The PDK used here is IHP SG13G2 with a modified .lib file: the timing, capacitance and power values were changed, while the .lef, .gds and wire RC files are unchanged. All results below are for the modified .lib, and differ from what the original PDK gives.

===== config.mk =====
export PLATFORM = ihp-sg13g2
export DESIGN_NAME = exc_ctrl
export DESIGN_NICKNAME = d
export VERILOG_FILES = /design/src/rtl/exc_pkg.sv /design/src/rtl/exc_timer.sv /design/src/rtl/exc_ctrl.sv
export SDC_FILE = /design/constraint.sdc
export NUM_CORES = 1
export LEC_CHECK = 0
export ABC_AREA = 1
export BUFFER_PORTS_ARGS = -buffer_cell sg13g2_buf_2
export CAP_MARGIN = 10
export CORE_AREA = 20 20 94 97
export DETAILED_ROUTE_END_ITERATION = 6
export DIE_AREA = 0 0 114 117
export LIB_FILES = /design/modified/sg13g2_stdcell_typ_1p20V_25C.lib
export PLACE_DENSITY = 0.83
export SLEW_MARGIN = 20
export SYNTH_ARGS = -nofsm -noshare
export SYNTH_HDL_FRONTEND = slang
export SYNTH_SLANG_ARGS = --single-unit
export TNS_END_PERCENT = 5

===== constraint.sdc =====
create_clock -name clk -period 2.5 [get_ports clk]
set_clock_uncertainty 0.05 [all_clocks]
set_input_delay 0.375 -clock clk [delete_from_list [all_inputs] [get_ports clk]]
set_output_delay 0.375 -clock clk [all_outputs]
set_load 0.1 [all_outputs]

===== src/rtl/exc_pkg.sv =====
// Exception controller shared types: FSM states, cause codes,
// pending-bit indices and cause/priority helpers.
package exc_pkg;

  typedef enum logic [1:0] {
    S_IDLE,
    S_REQ,
    S_HANDLER
  } state_t;

  localparam logic [3:0] CAUSE_NONE    = 4'b0000;
  localparam logic [3:0] CAUSE_ILLEGAL = 4'b0001;
  localparam logic [3:0] CAUSE_TIMER   = 4'b0010;
  localparam logic [3:0] CAUSE_IRQ0    = 4'b0011;
  localparam logic [3:0] CAUSE_IRQ1    = 4'b0100;

  localparam int PEND_ILLEGAL = 0;
  localparam int PEND_TIMER   = 1;
  localparam int PEND_IRQ0    = 2;
  localparam int PEND_IRQ1    = 3;

  // Highest-priority pending cause: illegal > timer > irq0 > irq1.
  function automatic logic [3:0] top_cause(input logic [3:0] p);
    logic [3:0] c;
    c = CAUSE_NONE;
    if (p[PEND_ILLEGAL])
      c = CAUSE_ILLEGAL;
    else if (p[PEND_TIMER])
      c = CAUSE_TIMER;
    else if (p[PEND_IRQ0])
      c = CAUSE_IRQ0;
    else if (p[PEND_IRQ1])
      c = CAUSE_IRQ1;
    return c;
  endfunction

  // One-hot pending mask for a cause code.
  function automatic logic [3:0] cause_mask(input logic [3:0] c);
    logic [3:0] m;
    m = 4'b0000;
    case (c)
      CAUSE_ILLEGAL: m[PEND_ILLEGAL] = 1'b1;
      CAUSE_TIMER:   m[PEND_TIMER]   = 1'b1;
      CAUSE_IRQ0:    m[PEND_IRQ0]    = 1'b1;
      CAUSE_IRQ1:    m[PEND_IRQ1]    = 1'b1;
      default:       m = 4'b0000;
    endcase
    return m;
  endfunction

endpackage


===== src/rtl/exc_timer.sv =====
// Periodic event timer: one tick every timer_period cycles while enabled.
// Ports: clk, reset (async low), timer_en, timer_period, tick.
module exc_timer #(
  parameter int TW = 16
) (
  input  logic          clk,
  input  logic          reset,
  input  logic          timer_en,
  input  logic [TW-1:0] timer_period,
  output logic          tick
);

  logic [TW-1:0] cnt;
  logic          run;

  assign run  = timer_en && (timer_period != '0);
  assign tick = run && (cnt == TW'(1));

  // A zero count while running only happens straight after reset,
  // so it is treated as a load rather than wrapping.
  always_ff @(posedge clk or negedge reset) begin
    if (!reset)
      cnt <= '0;
    else if (!run || tick || cnt == '0)
      cnt <= timer_period;
    else
      cnt <= cnt - 1'b1;
  end

endmodule


===== src/rtl/exc_ctrl.sv =====
// Exception controller: pending/priority logic and IDLE/REQ/HANDLER FSM.
// Ports: clk, reset, ext_irq, illegal_instr, timer_*, ExcAck, ERet -> Exc, EStatus, in_handler, pending, lost_event.
module exc_ctrl
  import exc_pkg::*;
#(
  parameter int TW = 16
) (
  input  logic          clk,
  input  logic          reset,
  input  logic [1:0]    ext_irq,
  input  logic          illegal_instr,
  input  logic          timer_en,
  input  logic [TW-1:0] timer_period,
  input  logic          ExcAck,
  input  logic          ERet,
  output logic          Exc,
  output logic [3:0]    EStatus,
  output logic          in_handler,
  output logic [3:0]    pending,
  output logic          lost_event
);

  state_t     state;
  state_t     state_nx;
  logic [3:0] cause;
  logic [1:0] irq_s1;
  logic [1:0] irq_s2;
  logic [1:0] irq_q;
  logic [1:0] irq_rise;
  logic       tick;
  logic [3:0] ev;
  logic [3:0] clr;

  exc_timer #(.TW(TW)) u_timer (
    .clk          (clk),
    .reset        (reset),
    .timer_en     (timer_en),
    .timer_period (timer_period),
    .tick         (tick)
  );

  always_ff @(posedge clk or negedge reset) begin
    if (!reset) begin
      irq_s1 <= '0;
      irq_s2 <= '0;
      irq_q  <= '0;
    end else begin
      irq_s1 <= ext_irq;
      irq_s2 <= irq_s1;
      irq_q  <= irq_s2;
    end
  end

  assign irq_rise = irq_s2 & ~irq_q;

  always_comb begin
    ev = '0;
    ev[PEND_ILLEGAL] = illegal_instr;
    ev[PEND_TIMER]   = tick;
    ev[PEND_IRQ0]    = irq_rise[0];
    ev[PEND_IRQ1]    = irq_rise[1];
  end

  assign clr = (state == S_REQ && ExcAck) ? cause_mask(cause) : 4'b0000;

  // Set beats clear; a set onto a bit that stays set is a lost event.
  always_ff @(posedge clk or negedge reset) begin
    if (!reset) begin
      pending    <= '0;
      lost_event <= 1'b0;
    end else begin
      pending    <= (pending & ~clr) | ev;
      lost_event <= lost_event | (|(ev & pending & ~clr));
    end
  end

  always_ff @(posedge clk or negedge reset) begin
    if (!reset)
      state <= S_IDLE;
    else
      state <= state_nx;
  end

  always_comb begin
    state_nx = state;
    case (state)
      S_IDLE:    if (|pending) state_nx = S_REQ;
      S_REQ:     if (ExcAck)   state_nx = S_HANDLER;
      S_HANDLER: if (ERet)     state_nx = S_IDLE;
      default:   state_nx = S_IDLE;
    endcase
  end

  // Cause is captured when leaving IDLE and held until ERet.
  always_ff @(posedge clk or negedge reset) begin
    if (!reset)
      cause <= CAUSE_NONE;
    else if (state == S_IDLE && |pending)
      cause <= top_cause(pending);
    else if (state == S_HANDLER && ERet)
      cause <= CAUSE_NONE;
  end

  always_comb begin
    Exc        = (state == S_REQ);
    in_handler = (state == S_HANDLER);
    EStatus    = cause;
  end

endmodule

===== ihp-sg13g2_excerpts/config.mk =====
# Some lines of ihp-sg13g2/config.mk
# The design's config.mk overrides what is set with ?=.
export DONT_USE_CELLS += \
sg13g2_lgcp_1 \
sg13g2_sighold \
sg13g2_slgcp_1 \
sg13g2_dfrbp_2
export IO_PLACER_V ?= Metal2
export IO_PLACER_H ?= Metal3
export MIN_ROUTING_LAYER    ?= Metal2
export MAX_ROUTING_LAYER    ?= Metal5

===== ihp-sg13g2_excerpts/tech.lef =====
# Some lines of ihp-sg13g2/lef/sg13g2_tech.lef
LAYER Metal1
  TYPE ROUTING ;
  DIRECTION HORIZONTAL ;
  PITCH 0.42 ;
  WIDTH 0.16 ;
END Metal1
LAYER Metal2
  TYPE ROUTING ;
  DIRECTION VERTICAL ;
  PITCH 0.48 ;
  WIDTH 0.20 ;
END Metal2
LAYER Metal3
  TYPE ROUTING ;
  DIRECTION HORIZONTAL ;
  PITCH 0.42 ;
  WIDTH 0.20 ;
END Metal3
LAYER Metal4
  TYPE ROUTING ;
  DIRECTION VERTICAL ;
  PITCH 0.48 ;
  WIDTH 0.20 ;
END Metal4
LAYER Metal5
  TYPE ROUTING ;
  DIRECTION HORIZONTAL ;
  PITCH 0.42 ;
  WIDTH 0.20 ;
END Metal5
# Some lines of ihp-sg13g2/lef/sg13g2_stdcell.lef
SITE CoreSite
  CLASS CORE ;
  SIZE 0.48 BY 3.78 ;
END CoreSite

===== ihp-sg13g2_excerpts/setRC.tcl =====
# Some lines of ihp-sg13g2/setRC.tcl
# Resistance in kohm and capacitance in pF, per um of wire. Final timing uses extracted values instead.
set_layer_rc -layer Metal2 -resistance 2.53519E-03 -capacitance 1.69121E-04
set_layer_rc -layer Metal3 -resistance 1.54329E-03 -capacitance 1.82832E-04
set_layer_rc -layer Metal4 -resistance 6.31424E-04 -capacitance 1.66454E-04
set_layer_rc -layer Metal5 -resistance 6.84051E-04 -capacitance 8.57431E-05
set_wire_rc -signal -resistance 2.07259E-03 -capacitance 1.73072E-04
set_wire_rc -clock -resistance 2.48603E-03 -capacitance 1.44812E-04

===== ihp-sg13g2_excerpts/modified/cells.lib =====
/* Modified .lib (not the original IHP SG13G2 values) */
/* Excerpt of the modified library that the flow read. Cells: for some kinds of gate, the type with
   the most instances after synthesis. Some cells of the worst setup path after synthesis are
   included. Delay tables are given for some arcs of that path, cut to the rows and columns near its
   slews and loads. Of an arc's conditions, only those that set its delay on the path are kept.
   Further tables are examples, with their first few index points only. Everything else is left out.
   */
/* /design/modified/sg13g2_stdcell_typ_1p20V_25C.lib (modified) */
library (sg13g2_stdcell_typ_1p20V_25C) {
  delay_model : table_lookup;
  capacitive_load_unit (1,pf);
  leakage_power_unit : "1pW";
  time_unit : "1ns";
  voltage_unit : "1V";
  input_threshold_pct_fall : 50;
  input_threshold_pct_rise : 50;
  nom_voltage : 1.2;
  output_threshold_pct_fall : 50;
  output_threshold_pct_rise : 50;
  slew_lower_threshold_pct_fall : 20;
  slew_lower_threshold_pct_rise : 20;
  slew_upper_threshold_pct_fall : 80;
  slew_upper_threshold_pct_rise : 80;
  power_lut_template (POWER_7x7ds1) {
    variable_1 : input_transition_time;
    variable_2 : total_output_net_capacitance;
  }
  lu_table_template (TIMING_DELAY_7x7ds1) {
    variable_1 : input_net_transition;
    variable_2 : total_output_net_capacitance;
  }
  power_lut_template (passive_POWER_7x1ds1) {
    variable_1 : input_transition_time;
  }
  cell (sg13g2_a21o_1) {
    area : 12.7008;
    pin (X) {
      direction : "output";
      function : "((A1*A2)+B1)";
      timing () {
        related_pin : "A2";
        timing_sense : positive_unate;
        timing_type : combinational;
        when : "!B1";
        cell_rise (TIMING_DELAY_7x7ds1) {
          index_1 ("0.3294, 0.6408, 1.263");
          index_2 ("0.001, 0.0234");
          values ( \
            "0.175195, 0.247789", \
            "0.227434, 0.305069", \
            "0.298168, 0.3869" \
          );
        }
      }
    }
    pin (A1) {
      direction : "input";
      capacitance : 0.00279911;
    }
    pin (A2) {
      direction : "input";
      capacitance : 0.00289156;
    }
    pin (B1) {
      direction : "input";
      capacitance : 0.00271058;
    }
  }
  cell (sg13g2_a21oi_1) {
    area : 9.072;
    cell_leakage_power : 91.5816;
    pin (Y) {
      direction : "output";
      function : "!((A1*A2)+B1)";
    }
    pin (A1) {
      direction : "input";
      capacitance : 0.00310434;
    }
    pin (A2) {
      direction : "input";
      capacitance : 0.00314097;
    }
    pin (B1) {
      direction : "input";
      capacitance : 0.00296464;
    }
  }
  cell (sg13g2_buf_8) {
    area : 23.5872;
    cell_leakage_power : 1052.89;
    pin (X) {
      direction : "output";
      function : "A";
      timing () {
        related_pin : "A";
        timing_sense : positive_unate;
        timing_type : combinational;
        cell_rise (TIMING_DELAY_7x7ds1) {
          index_1 ("0.0186, 0.0966");
          index_2 ("0.001, 0.1872, 0.312");
          values ( \
            "0.0486072, 0.111979, 0.150143", \
            "0.0815003, 0.145895, 0.183929" \
          );
        }
      }
    }
    pin (A) {
      direction : "input";
      capacitance : 0.0060817;
    }
  }
  cell (sg13g2_dfrbpq_1) {
    area : 48.9888;
    cell_leakage_power : 638.145;
    pin (Q) {
      direction : "output";
      function : "IQ";
      timing () {
        related_pin : "CLK";
        timing_sense : non_unate;
        timing_type : rising_edge;
        cell_rise (TIMING_DELAY_7x7ds1) {
          index_1 ("0.0186, 0.0966, 0.174");
          index_2 ("0.001, 0.0234");
          values ( \
            "0.201642, 0.285807", \
            "0.250109, 0.335016", \
            "0.283222, 0.367973" \
          );
        }
      }
    }
    pin (CLK) {
      direction : "input";
      capacitance : 0.00238192;
      internal_power () {
        rise_power (passive_POWER_7x1ds1) {
          index_1 ("0.0186, 0.0966, 0.174");
          values ( \
            "0.0130352, 0.0125794, 0.0126105" \
          );
        }
      }
    }
    pin (D) {
      direction : "input";
      capacitance : 0.00122087;
    }
    pin (RESET_B) {
      direction : "input";
      capacitance : 0.00437453;
    }
    ff (IQ,IQN) {
      clear : "RESET_B'";
      clocked_on : "CLK";
      next_state : "D";
    }
  }
  cell (sg13g2_inv_1) {
    area : 5.4432;
    cell_leakage_power : 78.754;
    pin (Y) {
      direction : "output";
      function : "!(A)";
      timing () {
        related_pin : "A";
        timing_sense : negative_unate;
        timing_type : combinational;
        cell_fall (TIMING_DELAY_7x7ds1) {
          index_1 ("0.0186, 0.0966");
          index_2 ("0.001, 0.0234");
          values ( \
            "0.0222699, 0.080806", \
            "0.0444463, 0.131992" \
          );
        }
      }
    }
    pin (A) {
      direction : "input";
      capacitance : 0.00209324;
    }
  }
  cell (sg13g2_nand2_1) {
    area : 7.2576;
    cell_leakage_power : 73.9335;
    pin (Y) {
      direction : "output";
      function : "!(A*B)";
      timing () {
        related_pin : "A";
        timing_sense : negative_unate;
        timing_type : combinational;
        cell_rise (TIMING_DELAY_7x7ds1) {
          index_1 ("0.0186, 0.0966");
          index_2 ("0.001, 0.0234, 0.039");
          values ( \
            "0.025217, 0.0964149, 0.144407", \
            "0.0485132, 0.143759, 0.193463" \
          );
        }
      }
    }
    pin (A) {
      direction : "input";
      capacitance : 0.00268391;
    }
    pin (B) {
      direction : "input";
      capacitance : 0.00276965;
    }
  }
  cell (sg13g2_nor2_1) {
    area : 7.2576;
    cell_leakage_power : 67.168;
    pin (Y) {
      direction : "output";
      function : "!(A+B)";
      timing () {
        related_pin : "B";
        timing_sense : negative_unate;
        timing_type : combinational;
        cell_rise (TIMING_DELAY_7x7ds1) {
          index_1 ("0.0186, 0.0966");
          index_2 ("0.0648, 0.108");
          values ( \
            "0.46711, 0.752604", \
            "0.508482, 0.794456" \
          );
        }
      }
      internal_power () {
        related_pin : "B";
        rise_power (POWER_7x7ds1) {
          index_1 ("0.0186, 0.0966, 0.174");
          index_2 ("0.001, 0.0234, 0.039");
          values ( \
            "0.00201821, 0.00239569, 0.00239796", \
            "0.00194284, 0.00216684, 0.00219893", \
            "0.00208206, 0.00214686, 0.00216406" \
          );
        }
      }
    }
    pin (A) {
      direction : "input";
      capacitance : 0.00297987;
    }
    pin (B) {
      direction : "input";
      capacitance : 0.00286068;
    }
  }
  cell (sg13g2_o21ai_1) {
    area : 9.072;
    cell_leakage_power : 103.845;
    pin (Y) {
      direction : "output";
      function : "!((A1+A2)*B1)";
      timing () {
        related_pin : "A2";
        timing_sense : negative_unate;
        timing_type : combinational;
        cell_fall (TIMING_DELAY_7x7ds1) {
          index_1 ("0.0186, 0.0966, 0.174");
          index_2 ("0.001, 0.0234, 0.039");
          values ( \
            "0.0306715, 0.104265, 0.154331", \
            "0.0488012, 0.131618, 0.18233", \
            "0.0587116, 0.154169, 0.207285" \
          );
        }
      }
      internal_power () {
        related_pin : "B1";
        rise_power (POWER_7x7ds1) {
          index_1 ("0.0186, 0.0966, 0.174");
          index_2 ("0.001, 0.0234, 0.039");
          values ( \
            "0.00201958, 0.00263202, 0.00262293", \
            "0.00183669, 0.00235055, 0.00239703", \
            "0.00201351, 0.00217805, 0.00234066" \
          );
        }
      }
    }
    pin (A1) {
      direction : "input";
      capacitance : 0.00256238;
    }
    pin (A2) {
      direction : "input";
      capacitance : 0.00253886;
    }
    pin (B1) {
      direction : "input";
      capacitance : 0.00243932;
    }
  }
  cell (sg13g2_tielo) {
    area : 7.2576;
    cell_leakage_power : 79.8302;
    pin (L_LO) {
      direction : "output";
      function : "0";
    }
  }
  cell (sg13g2_xnor2_1) {
    area : 14.5152;
    cell_leakage_power : 200.61;
    pin (Y) {
      direction : "output";
      function : "!(A^B)";
      timing () {
        related_pin : "A";
        timing_sense : non_unate;
        timing_type : combinational;
        cell_rise (TIMING_DELAY_7x7ds1) {
          index_1 ("0.0186, 0.0966");
          index_2 ("0.001, 0.0234, 0.039");
          values ( \
            "0.0484125, 0.165909, 0.245949", \
            "0.0729246, 0.194539, 0.274902" \
          );
        }
      }
    }
    pin (A) {
      direction : "input";
      capacitance : 0.0053407;
    }
    pin (B) {
      direction : "input";
      capacitance : 0.00483389;
    }
  }
}

(results with the modified .lib)
; ---- Cells and area after synthesis, for the excerpt's cell types
[synth_cells_by_type]
columns = lib_cell, count, total_area_um2
row1 = o21ai_1, 47, 426.4
row2 = dfrbpq_1, 32, 1567.6
row3 = nor2_1, 26, 188.7
row4 = inv_1, 26, 141.5
row5 = nand2_1, 18, 130.6
row6 = xnor2_1, 5, 72.6
row7 = a21oi_1, 4, 36.3
row8 = buf_8, 2, 47.2
row9 = a21o_1, 2, 25.4
row10 = tielo, 1, 7.3
row11 = other types (10), 39, 437.3
row12 = total, 202, 3080.9

; ---- Cell delays on the worst setup path before layout
; OpenSTA, ideal clock, no wires.
[synth_path_start]
path_type = reg2reg
launch_clock_arrival_ns = 0.0000
[synth_path_arcs]
columns = lib_cell, arc, edges, input_slew_ns, output_load_pF, arc_delay_ns
row1 = dfrbpq_1, CLK->Q, rise->rise, 0.0000, 0.0051, 0.2054
row2 = inv_1, A->Y, rise->fall, 0.0424, 0.0054, 0.0424
row3 = nor2_1, B->Y, fall->rise, 0.0309, 0.1059, 0.7451
row4 = a21o_1, A2->X, rise->rise, 0.9997, 0.0080, 0.2946
row5 = o21ai_1, A2->Y, rise->fall, 0.0643, 0.0012, 0.0421
[synth_path_end]
t_arrival_ns = 1.3296
required_ns = 2.2925
path_slack_ns = 0.9629

(results with the modified .lib)
==> flow_summary.yaml <==
status:
  status: "complete, no violations"
worst_setup_path:
  crit_path_max_fanout: 8
  rr_worst_depth: 8
  cp.arrival_ns: 1.43
  setup.worst_path.start: "u_timer.cnt[0]"
  worstPathRequired_ns: 2.46
  endpoint_kind: "flop"
  cp_cell_sequence: "nor2_2 > nand2_2 > nor2_2 > nand2_2 > o21ai_1 > buf_1 > o21ai_1 > o21ai_1"
  slowest_stage: "dfrbpq_1"
  cpPeakStageDelay_ns: 0.27
  crit_top_cell: "o21ai_1"
  timing.rr.start: "u_timer.cnt[0]"
  cp-start-kind: "flop"
  crit_type: "reg2reg"
clock_tree:
  cts_resized: 0
  cts_hold_buf: 0
  cts_buffer_depth: 2
  postCtsSetupRepairBufs: 0
  clock_latency_ns: 0.18
  cts.sinks: 32
  path_clk_slew_ns: 0.03
  cts_tree: "done"
  cts_buffers: 9
  htreeDepth: 3
  clk_root_buffer_cell: "buf_4"
floorplanning:
  num_rows: 19
  ios: 35
  die_width_um: 114
  die-area_um2: 13300
  tap_cells: 0
  die-height_um: 117
  start_util_pct: 58.4
  core_area_um2: 5270
cells_and_area:
  area_growth_pct: 12.1
  final_core_util_pct: 65.5
  fillCellCount: 283
  seq_area_um2: 1570
  num_antenna_cells: 0
  final_nets: 274
  drive_gt1_share_pct: 19.4
  multi_input_area_um2: 1240
synthesis:
  netlist_instances: 202
  synth_seq_area_share_pct: 50.9
  yosys_warnings: 1
  yosys.area.top_type: "dfrbpq_1"
  synth_commonest_cells: "o21ai_1 (47), dfrbpq_1 (32), inv_1 (26), nor2_1 (26), nand2_1 (18)"
  synth_top_area_share_pct: 50.9
  synth-seq-cells: 32
  ys_top_cells_by_area: "dfrbpq_1 (51%), o21ai_1 (14%), nor2_1 (6.1%), inv_1 (4.6%), nand2_1 (4.2%)"
  synth_most_common_cell: "o21ai_1"
  synth_cell_types: 20
  synth.avg_cell_area_um2: 15.3
  synth_nets: 226
  yosys_most_used_dff: "dfrbpq_1"
  netlist_area_um2: 3080
power_and_ir_drop:
  leakagePower_nw: 171
  irDropWorstVdd_mv: 3.61
  power_density_nw_per_um2: 442
detailed_routing:
  wl_mm: 4.97
  ant_nets: 0
  dr.pass1.iters: 4
  wire_per_inst_um: 20.0
  drt-initial-drc-count: 47
  route.detailed.drc: 0
  via_per_inst: 5.53
  vias: 1371
flow_run:
  drv_cap: 0
timing:
  drv_fanout: 0
  rsz0062_at_grt: "no"
  slew_headroom_pct: 90.2
  hold_slack_ns: 0.199
  worst_slack_ns: 1.03
  hold_viol_final: 0
  tns_ns: 0
  worstMarginPinSlew_ns: 0.246
  period_share_pct: 58.8
  slew_violations: 0
  max_freq_mhz: 680
  setup_violations: 0
  period_minus_slack_ns: 1.47
global_route:
  antenna_found_initial: 0
  grt_pass1_vias: 1377
  overflow: 0
  grt_max_degree: 9
  grt_use_total_pct: 5.68
  grt_pass1_wl_mm: 7.98
place:
  portBuffers: 33
  preCtsSetupSlack_ns: 1.07
  gp_congestion: 0.506
  dpl.hpwl_mm: 4.06
hold_path:
  worstHoldStart: "irq_s1[0]"
  holdPathStages: 0
  hp-class: "reg2reg"
## placed cells by master, fill, tap and decap left out, types with 4 or more instances in the layout
cell and count:
o21ai_1 47, buf_2 33, dfrbpq_1 32, inv_1 26
nor2_1 26, nand2_1 18, nand3_1 11, buf_1 10
buf_4 9, nand2b_1 6, nor2b_1 6, xor2_1 5
xnor2_1 5, a21oi_1 4
## flip-flops by register name, summed over array words and instances, names as in the netlist
name / cells
u_timer.cnt: 16
pending: 4
EStatus: 3
irq_q: 2
irq_s1: 2
irq_s2: 2
state: 2
lost_event: 1
## metrics by stage
| stage | power [mW] | area, µm² | std cells |
|---|---|---|---|
| detailed placement | 1.32 | 3320 | 239 |
| floorplan | 1.24 | 3080 | 202 |
| global route | 1.60 | 3450 | 248 |
| finish | 1.53 | 3450 | 248 |
| global placement | 1.32 | 3320 | 239 |
| CTS | 1.54 | 3450 | 248 |
## metal layers
metal   vias to the layer above  global-route usage (%)  wire [µm]
Metal1                      767                       -          -
Metal2                      587                    14.3       2730
Metal3                       17                    8.93       2200
Metal4                        0                       0         44
Metal5                        -                       0          0
## final timing paths
path                       slack (ns)               to
min                              0.20        irq_s2[0]
max                              1.03   u_timer.cnt[3]
min reg2reg                      0.20        irq_s2[0]
max in group asynchronous        1.61  u_timer.cnt[11]
max reg2reg                      1.03   u_timer.cnt[3]
min in group asynchronous        0.37   u_timer.cnt[2]
## kinds of logic after synthesis
| kind of cell | after synthesis | synth area share (%) |
|---|---|---|
| AOI/OAI and AO/OA | 53 | 15.8 |
| DFF | 32 | 50.9 |
| other | 1 | 0.236 |
| xor gates and xnor gates | 10 | 4.71 |
| buffers and inverters | 32 | 8.78 |
| and+or+nand+nor | 74 | 19.6 |
## worst max-delay path, delay by kind of cell, from the launching register on
kind            cells  cell delay [ns]
flops               1             0.27
buf+inv             1             0.15
simple gates        4             0.55
compound gates      3             0.29
## cell type report
class                   instances  share of cell area, %
clock buffers                   9                   3.78
inverters                      26                   4.10
multi-input cells             137                   35.8
flip-flops and latches         32                   45.4
tie cells                       1                  0.210
repair buffers                 43                   10.8
## power by group
group	internal [mW]	switching, mW
Sequential	0.922	0.0336
Clock	0.118	0.0951
Combinational	0.0920	0.267
(Power assumes the default switching activity.)
